File: src/rtl/up_pkg.sv
// Shared types for the 4-bit accumulator CPU sequencer: opcodes, ALU ops,
// sequencer states and the datapath strobe bundle.
package up_pkg;

  typedef enum logic [3:0] {
    OP_JC   = 4'h0, OP_JNC  = 4'h1, OP_CMPI = 4'h2, OP_CMPM = 4'h3,
    OP_LIT  = 4'h4, OP_IN   = 4'h5, OP_LD   = 4'h6, OP_ST   = 4'h7,
    OP_JZ   = 4'h8, OP_JNZ  = 4'h9, OP_ADDI = 4'hA, OP_ADDM = 4'hB,
    OP_JMP  = 4'hC, OP_OUT  = 4'hD, OP_NORI = 4'hE, OP_NORM = 4'hF
  } opcode_e;

  typedef enum logic [1:0] {ALU_PASS = 2'b00, ALU_ADD = 2'b01, ALU_NOR = 2'b10, ALU_CMP = 2'b11} alu_op_e;

  typedef enum logic [1:0] {S_HALT, S_FETCH, S_EXEC, S_WAIT} seq_state_e;

  typedef struct packed {
    logic    pc_inc;
    logic    pc_load;
    logic    ld_accu;
    logic    ld_flags;
    alu_op_e alu_op;
    logic    sel_imm;
    logic    ram_oe;
    logic    ram_we;
    logic    in_oe;
    logic    out_we;
  } strobe_t;

  function automatic logic is_mem_op(input opcode_e op);
    return (op == OP_CMPM) || (op == OP_LD) || (op == OP_ST) ||
           (op == OP_ADDM) || (op == OP_NORM);
  endfunction

  function automatic logic is_two_byte(input opcode_e op);
    return is_mem_op(op) || (op == OP_JC) || (op == OP_JNC) ||
           (op == OP_JZ) || (op == OP_JNZ) || (op == OP_JMP);
  endfunction

endpackage

File: src/rtl/up_decode.sv
// Combinational decode of state + latched opcode + flags into datapath strobes.
// Memory ops keep their bus strobes through WAIT but only commit on mem_ready.
module up_decode
  import up_pkg::*;
(
  input  seq_state_e state_i,
  input  opcode_e    instr_i,
  input  logic       c_flag_i,
  input  logic       z_flag_i,
  input  logic       mem_ready_i,
  output strobe_t    strb_o
);

  logic taken;

  always_comb begin
    taken = 1'b0;
    case (instr_i)
      OP_JC:   taken = c_flag_i;
      OP_JNC:  taken = !c_flag_i;
      OP_JZ:   taken = z_flag_i;
      OP_JNZ:  taken = !z_flag_i;
      OP_JMP:  taken = 1'b1;
      default: taken = 1'b0;
    endcase
  end

  always_comb begin
    strb_o = '0;
    case (state_i)
      S_FETCH: strb_o.pc_inc = 1'b1;
      S_EXEC, S_WAIT: begin
        case (instr_i)
          OP_JC, OP_JNC, OP_JZ, OP_JNZ, OP_JMP: begin
            strb_o.pc_load = taken;
            strb_o.pc_inc  = !taken;
          end
          OP_CMPI: begin strb_o.ld_flags = 1'b1; strb_o.alu_op = ALU_CMP; strb_o.sel_imm = 1'b1; end
          OP_LIT:  begin strb_o.ld_accu = 1'b1; strb_o.alu_op = ALU_PASS; strb_o.sel_imm = 1'b1; end
          OP_IN:   begin strb_o.in_oe = 1'b1; strb_o.ld_accu = 1'b1; end
          OP_OUT:  strb_o.out_we = 1'b1;
          OP_ADDI: begin strb_o.ld_accu = 1'b1; strb_o.ld_flags = 1'b1; strb_o.alu_op = ALU_ADD; strb_o.sel_imm = 1'b1; end
          OP_NORI: begin strb_o.ld_accu = 1'b1; strb_o.ld_flags = 1'b1; strb_o.alu_op = ALU_NOR; strb_o.sel_imm = 1'b1; end
          OP_CMPM: begin strb_o.ram_oe = 1'b1; strb_o.ld_flags = 1'b1; strb_o.alu_op = ALU_CMP; end
          OP_LD:   begin strb_o.ram_oe = 1'b1; strb_o.ld_accu = 1'b1; strb_o.alu_op = ALU_PASS; end
          OP_ST:   strb_o.ram_we = 1'b1;
          OP_ADDM: begin strb_o.ram_oe = 1'b1; strb_o.ld_accu = 1'b1; strb_o.ld_flags = 1'b1; strb_o.alu_op = ALU_ADD; end
          OP_NORM: begin strb_o.ram_oe = 1'b1; strb_o.ld_accu = 1'b1; strb_o.ld_flags = 1'b1; strb_o.alu_op = ALU_NOR; end
          default: ;
        endcase
        // Register loads and the operand-byte skip wait for the RAM handshake
        if (is_mem_op(instr_i)) begin
          strb_o.pc_inc   = mem_ready_i;
          strb_o.ld_accu  = strb_o.ld_accu  && mem_ready_i;
          strb_o.ld_flags = strb_o.ld_flags && mem_ready_i;
        end else if (!is_two_byte(instr_i)) begin
          strb_o.pc_inc = 1'b0;
        end
      end
      default: ;
    endcase
  end

endmodule

File: src/rtl/up_control_sequencer.sv
// Fetch/execute sequencer for the 4-bit accumulator CPU: run/step control,
// RAM wait states with timeout, and a retired-instruction counter.
module up_control_sequencer
  import up_pkg::*;
#(
  parameter int WAIT_TIMEOUT = 15,
  parameter int CNT_W        = 16
) (
  input  logic             clk,
  input  logic             reset,
  input  logic             run,
  input  logic             step,
  input  logic [7:0]       program_byte,
  input  logic             c_flag,
  input  logic             z_flag,
  input  logic             mem_ready,
  output logic             phase,
  output logic [3:0]       instr,
  output logic [3:0]       operand,
  output logic             pc_inc,
  output logic             pc_load,
  output logic             ld_accu,
  output logic             ld_flags,
  output logic [1:0]       alu_op,
  output logic             sel_imm,
  output logic             ram_oe,
  output logic             ram_we,
  output logic             in_oe,
  output logic             out_we,
  output logic             halted,
  output logic             bus_error,
  output logic [CNT_W-1:0] retired
);

  localparam logic [7:0] TIMEOUT = 8'(WAIT_TIMEOUT);

  seq_state_e       state_q, state_d;
  logic             step_mode_q, step_mode_d;
  logic             bus_err_q, bus_err_d;
  logic [3:0]       instr_q, instr_d, operand_q, operand_d;
  logic [7:0]       wait_cnt_q, wait_cnt_d, wait_nxt;
  logic [CNT_W-1:0] retired_q, retired_d;
  logic             mem_pending;
  strobe_t          strb;

  assign mem_pending = is_mem_op(opcode_e'(instr_q)) && !mem_ready;
  // Low-ready cycles are counted from the first EXEC cycle of the access
  assign wait_nxt    = (state_q == S_EXEC) ? 8'd1 : wait_cnt_q + 8'd1;

  always_comb begin
    state_d     = state_q;
    step_mode_d = step_mode_q;
    bus_err_d   = bus_err_q;
    instr_d     = instr_q;
    operand_d   = operand_q;
    wait_cnt_d  = wait_cnt_q;
    retired_d   = retired_q;
    case (state_q)
      S_HALT: begin
        if (!bus_err_q) begin
          if (run) begin
            state_d = S_FETCH;
          end else if (step) begin
            state_d     = S_FETCH;
            step_mode_d = 1'b1;
          end
        end
      end
      S_FETCH: begin
        instr_d   = program_byte[7:4];
        operand_d = program_byte[3:0];
        state_d   = S_EXEC;
      end
      S_EXEC, S_WAIT: begin
        if (mem_pending) begin
          if (wait_nxt >= TIMEOUT) begin
            state_d     = S_HALT;
            bus_err_d   = 1'b1;
            step_mode_d = 1'b0;
            wait_cnt_d  = '0;
          end else begin
            state_d    = S_WAIT;
            wait_cnt_d = wait_nxt;
          end
        end else begin
          retired_d   = retired_q + CNT_W'(1);
          step_mode_d = 1'b0;
          wait_cnt_d  = '0;
          state_d     = (run && !step_mode_q) ? S_FETCH : S_HALT;
        end
      end
      default: state_d = S_HALT;
    endcase
  end

  always_ff @(posedge clk or negedge reset) begin
    if (!reset) begin
      state_q     <= S_HALT;
      step_mode_q <= 1'b0;
      bus_err_q   <= 1'b0;
      instr_q     <= '0;
      operand_q   <= '0;
      wait_cnt_q  <= '0;
      retired_q   <= '0;
    end else begin
      state_q     <= state_d;
      step_mode_q <= step_mode_d;
      bus_err_q   <= bus_err_d;
      instr_q     <= instr_d;
      operand_q   <= operand_d;
      wait_cnt_q  <= wait_cnt_d;
      retired_q   <= retired_d;
    end
  end

  up_decode u_decode (
    .state_i    (state_q),
    .instr_i    (opcode_e'(instr_q)),
    .c_flag_i   (c_flag),
    .z_flag_i   (z_flag),
    .mem_ready_i(mem_ready),
    .strb_o     (strb)
  );

  assign phase     = (state_q == S_EXEC) || (state_q == S_WAIT);
  assign halted    = (state_q == S_HALT);
  assign instr     = instr_q;
  assign operand   = operand_q;
  assign bus_error = bus_err_q;
  assign retired   = retired_q;
  assign pc_inc    = strb.pc_inc;
  assign pc_load   = strb.pc_load;
  assign ld_accu   = strb.ld_accu;
  assign ld_flags  = strb.ld_flags;
  assign alu_op    = strb.alu_op;
  assign sel_imm   = strb.sel_imm;
  assign ram_oe    = strb.ram_oe;
  assign ram_we    = strb.ram_we;
  assign in_oe     = strb.in_oe;
  assign out_we    = strb.out_we;

endmodule

File: config.mk
export PLATFORM = asap7
export DESIGN_NAME = up_control_sequencer
export DESIGN_NICKNAME = d
export VERILOG_FILES = /design/src/rtl/up_pkg.sv /design/src/rtl/up_decode.sv /design/src/rtl/up_control_sequencer.sv
export SDC_FILE = /design/constraint.sdc
export NUM_CORES = 1
export LEC_CHECK = 0
export BUFFER_PORTS_ARGS = -buffer_cell BUFx2_ASAP7_75t_R
export CORE_MARGIN = 1.2
export CORE_UTILIZATION = 50
export CORNER = WC
export DETAILED_ROUTE_END_ITERATION = 8
export PLACE_DENSITY = 0.76
export SYNTH_ARGS = -nofsm -noshare
export SYNTH_HDL_FRONTEND = slang
export SYNTH_SLANG_ARGS = --single-unit
File: constraint.sdc
# times in ps, capacitances in fF
create_clock -name clk -period 1181 [get_ports clk]
set_input_delay 59.05 -clock clk [delete_from_list [all_inputs] [get_ports clk]]
set_output_delay 59.05 -clock clk [all_outputs]
set_load 1 [all_outputs]
==> flow_summary.ini, run 1 <==
[run]
maxCapViolations = 0

[critical_path]
cp-end-kind = primary output
startpoint_type = flip-flop
path_cells = INVx1 -> AO21x1 -> XNOR2x2 -> AND3x1 -> OA21x2 -> BUFx2
critical_path_class = reg2out
crit_arrival_ps = 457
crit_slowest_cell = DFFASRHQNx1
path_max_fanout = 6
required_ps = 1122
max_stage_delay_ps = 128

[placement]
dp_hpwl_microns = 390.7
io_buffers = 52
gp_congestion = 0.5140
place_area_sq_um = 32.88

[synth]
synth_cell_types = 32
synth_flop_cell = DFFASRHQNx1
synth_seq_area_share_pct = 44.23
ys_seq_elements = 32
ys_warn_count = 1
synthArstFlopShare_pct = 100.0
synth_top_area_share_pct = 44.23
synth_common_cells = INVx1, DFFASRHQNx1, AO21x1, AND3x1, BUFx2
syn_area_sq_um = 27.43
synth_top_cell_by_area = DFFASRHQNx1
yosys.cell_count.top_type = INVx1
syn_area_per_cell_sq_um = 0.1406
synth_area_leaders = DFFASRHQNx1, AO21x1, XNOR2x1
syn_inst = 195

[floorplanning]
die_w_microns = 9.806
io_pins = 53
dieArea_sq_um = 96.16
die_h_microns = 9.806
core-area_sq_um = 51.55
start_util_pct = 53.20
rows = 26

[drt]
drt-wirelength-per-cell_microns = 1.549
num_vias = 1930
drt_iter0_markers = 37
drt-total-wl_microns = 505
route.detailed.drc = 0
drtAntennaViolNets = 0
drt_pass1_iterations = 2
avgViaCountPerCell = 5.920

[power_and_ir_drop]
cellPowerDensity_nw_per_um2 = 1071
vdd_drop_max_v = 0.0003527
p_leak_nw = 405.6
power_mw = 0.03604

[cells_and_area]
diodes = 0
nFillCells = 303
stdcell_area_sq_um = 33.67
area_delta_synth_final_pct = 22.75
drive_gt1_share_pct = 32.85
nets = 288

[sta]
final-max-slew-violation-count = 0
fmax_mhz = 1937
rsz0062_at_grt = no
fin_setup_tns_ps = 0
hold_viol_final = 0
finClkSkew_ps = 7.620
setup_viol = 0
slew_headroom_pct = 33.42
fin_crit_sh_pct = 43.72
min_period_ps = 516.3
tightest_slew_ps = 213.0
hold_ws_ps = 13.37

[cts]
clk_latency_ps = 75
tritoncts = done
cts_resized = 0
cts_root_buffer = BUFx2
cts_inserted_buffers = 5
clkSlewWorstSetupHoldPaths_ps = 46
clock_sinks = 32
htreeDepth = 2
clockBufferDepth = 2
cts_setup_buffers = 0
ctsHoldBuffers = 0

[worst_hold_path]
hold_class = in2async

[global_routing]
grt_first_pass_wirelength_microns = 839
grt_use_total_pct = 6.690
grt_max_degree = 33
gr-total-overflow = 0
grt_pass1_vias = 1856

[outcome]
outcome = finished clean
[report_power, final]
part           switching [mW]  internal [mW]  total (mW)  leakage (nW)
Sequential                  0         0.0171      0.0172          76.9
Clock                 0.00829        0.00810      0.0164          12.4
Combinational         0.00143       0.000677     0.00242           316
Total                 0.00972         0.0259      0.0360           406
[layout make-up]
cell class                 instances  area (sq um)  share of cell area [%]
clock buffer                       7        0.7144                   2.122
clock inverter                     1       0.07290                  0.2165
inverter                          38         1.764                   5.240
multi-input combinational        111         12.20                   36.25
sequential                        32         12.13                   36.03
tap                               52         1.516                   4.504
tie                               32         1.400                   4.158
timing repair buffer              53         3.864                   11.48
[layout by cell type, fill, tap and decap left out]
cell / count
INVx1: 35
AO22x1: 1
AO211x2: 1
BUFx8: 2
AO221x1: 1
NAND2x1: 6
AND3x1: 14
XNOR2x2: 8
DFFASRHQNx1: 32
AND4x1: 2
OR4x1: 9
OR3x1: 9
NOR2x1: 2
AND2x2: 5
INVx5: 1
OAI21x1: 5
TIEHIx1: 32
OA211x2: 2
XOR2x2: 1
OR5x1: 5
INVx2: 1
XNOR2x1: 9
BUFx2: 58
AO21x1: 18
NAND3x1: 1
AOI21x1: 1
INVx3: 2
AO32x1: 2
AO33x2: 1
OA21x2: 5
OR2x2: 3
[metal layers]
layer	vias up	wire length [microns]	global-route usage, %
M4	41	34	2.248
M1	753	-	-
M7	-	0	0
M3	115	246	13.29
M6	0	0	0
M5	0	32	3.024
M2	1021	191	14.11
[final timing paths]
kind	depth (start not counted)	start	end	slack, ps
max	6	instr[3]$_DFFE_PN0P_	pc_inc	665
min	1	reset	retired[7]$_DFFE_PN0P_	13
max reg2reg	5	instr[0]$_DFFE_PN0P_	retired[8]$_DFFE_PN0P_	722
min reg2reg	1	bus_error$_DFFE_PN0P_	bus_error$_DFFE_PN0P_	92
max in group asynchronous	1	reset	retired[0]$_DFFE_PN0P_	1113
min in group clk	3	program_byte[5]	instr[1]$_DFFE_PN0P_	26
[metrics by stage]
stage	util, %	worst slack [ps]	std cells
5_1_grt	65.30	648.3	326
6_report	65.30	664.7	326
3_3_place_gp	63.77	735.8	318
3_5_place_dp	63.77	732.6	318
4_1_cts	65.30	664.4	326
2_1_floorplan	-	769.9	226
[worst max-delay path: cells and delay by family, from the launching register on]
kind	cells	cell delay [ps]
flops	1	128
buf+inv	2	87
compound gates	2	83
xor+xnor	1	58
simple gates	1	26
[state kept, by name (all words and copies together) (netlist names)]
name,cells
instr,4
step_mode_q,1
operand,4
bus_error,1
wait_cnt_q,4
state_q,2
retired,16
[logic make-up after synthesis]
kind of cell	share of synthesized area [%]
buffers and inverters	11.11
AO/OA/AOI/OAI	14.25
AND/OR/NAND/NOR	19.25
XOR/XNOR	11.00
other	0.1595
flip-flops	44.23
No activity file was read; power rests on OpenSTA's default activity.
==> inputs of run 2 (changes only) <==
- clock period: 1181 -> 505 ps (I/O delays scaled with it)
==> run 2 against run 1 <==
Compared with the run above:
- global-route usage increased by 0.23 points
- clock power rose to 2.8 times the previous value
- sequential share of layout area down 1.0 points
- core utilization is 1.9 points higher
- final area grew 2.9%
- wire length rose by 3.0%
- sequential cell count unchanged
- clock skew decreased by 0.41 ps
- via count rose by 5.9%
- critical path depth is the same
- largest power group is now the clock network
- highest routed layer unchanged
==> flow_summary.ini, run 2 (synthesis results as in run 1) <==
[outcome]
outcome = finished clean

[cts]
cts_inserted_buffers = 5
clockBufferDepth = 2
clock_sinks = 32
cts_root_buffer = BUFx2
clk_latency_ps = 76
cts_setup_buffers = 0
tritoncts = done
cts_resized = 0
clkSlewWorstSetupHoldPaths_ps = 48
htreeDepth = 2

[sta]
finClkSkew_ps = 7.214
fin_crit_sh_pct = 95.77
min_period_ps = 483.7
final-max-slew-violation-count = 0
hold_ws_ps = 3.923
slew_headroom_pct = 33.08
fin_setup_tns_ps = 0
setup_viol = 0
fmax_mhz = 2068
hold_viol_final = 0
fin_ws_ps = 21.35
tightest_slew_ps = 214.1
rsz0062_at_grt = no

[critical_path]
r2r-start = instr[2]$_DFFE_PN0P_
required_ps = 480
rr_worst_depth = 5
crit_arrival_ps = 458
path_max_fanout = 6
reg2reg_slack_ps = 64
critical_path_class = reg2out
reg2reg_to = retired[8]$_DFFE_PN0P_
startpoint_type = flip-flop
cp-end-kind = primary output

[worst_hold_path]
hold_class = in2async

[floorplanning]
die_h_microns = 9.806
start_util_pct = 53.20
dieArea_sq_um = 96.16
rows = 26
core-area_sq_um = 51.55
io_pins = 53
die_w_microns = 9.806

[drt]
num_vias = 2043
drt-total-wl_microns = 520
route.detailed.drc = 0
drt_iter0_markers = 59
dr_wl_m4_microns = 38
drtAntennaViolNets = 0
wl_m2_microns = 197
avgViaCountPerCell = 6.062
drt_pass1_iterations = 3
drt-wirelength-per-cell_microns = 1.543
m3_length_microns = 245

[run]
maxCapViolations = 0

[global_routing]
gr-total-overflow = 0
m4_usage_pct = 1.707
grtUsagem2_pct = 15.40
grt_first_pass_wirelength_microns = 886
grt_use_total_pct = 6.922
grt.busiest_layer = M2
gr-usage-m3_pct = 12.94
grt_pass1_vias = 1991
grt_max_degree = 33

[cells_and_area]
nets = 299
nFillCells = 305
largest_reg_flops = 16
final_cell_mix = BUFx2, INVx1, DFFASRHQNx1, TIEHIx1, AO21x1
area_delta_synth_final_pct = 26.26
final_common_cell = BUFx2
stdcell_area_sq_um = 34.63
drive_gt1_share_pct = 35.44
diodes = 0

[power_and_ir_drop]
vdd_drop_max_v = 0.0008941
cellPowerDensity_nw_per_um2 = 2673
power_mw = 0.09255
p_leak_nw = 420.7

[placement]
place_area_sq_um = 32.95
dp_hpwl_microns = 397.3
io_buffers = 52
gp_congestion = 0.5346
post-place-ws_ps = 70.75
-- run 2: power breakdown --
group | internal (mW) | leakage (nW) | switching (mW)
Combinational | 0.00235 | 327 | 0.00368
Clock | 0.0260 | 16.5 | 0.0200
Sequential | 0.0401 | 76.9 | 0
Total | 0.0685 | 421 | 0.0237
-- run 2: worst max-delay path by stage --
| stage | start | endpoint | cells after the start |
|---|---|---|---|
| 3_3_place_gp | instr[2]$_DFFE_PN0P_ | retired[8]$_DFFE_PN0P_ | 5 |
| 5_1_grt | instr[3]$_DFFE_PN0P_ | pc_inc | 6 |
| 6_report | instr[3]$_DFFE_PN0P_ | pc_inc | 6 |
| 3_5_place_dp | instr[2]$_DFFE_PN0P_ | retired[8]$_DFFE_PN0P_ | 5 |
| 2_1_floorplan | retired[6]$_DFFE_PN0P_ | retired[15]$_DFFE_PN0P_ | 5 |
| 4_1_cts | instr[3]$_DFFE_PN0P_ | pc_inc | 6 |
-- run 2: routing by layer --
layer | share of wire [%] | up-vias
M7 | 0 | -
M6 | 0 | 0
M5 | 7.3 | 0
M4 | 7.3 | 43
M3 | 47 | 149
M2 | 38 | 1073
M1 | - | 778
-- run 2: through the flow --
| stage | std cells | utilization, % |
|---|---|---|
| CTS | 337 | 67.17 |
| global placement | 319 | 63.91 |
| floorplan | 226 | - |
| finish | 337 | 67.17 |
| detailed placement | 319 | 63.91 |
| global route | 337 | 67.17 |
-- run 2: repair_timing --
action	CTS	global route
endpoints found under the setup margin	0	0
hold endpoints to repair	41	0
hold buffers	10	0
-- run 2: final cells by class --
type	instances	area, sq um	area share (%)
timing repair buffer	64	4.666	13.47
clock buffer	8	0.9477	2.737
sequential	32	12.13	35.03
multi-input combinational	111	12.20	35.24
tap	52	1.516	4.379
tie	32	1.400	4.042
inverter	38	1.764	5.095
-- run 2: worst max-delay path: stages (launching register included) --
cell and delay (ps):
DFFASRHQNx1 127, INVx1 58, AO21x1 48, XNOR2x2 57, AND3x1 26, OA21x2 36
BUFx2 30
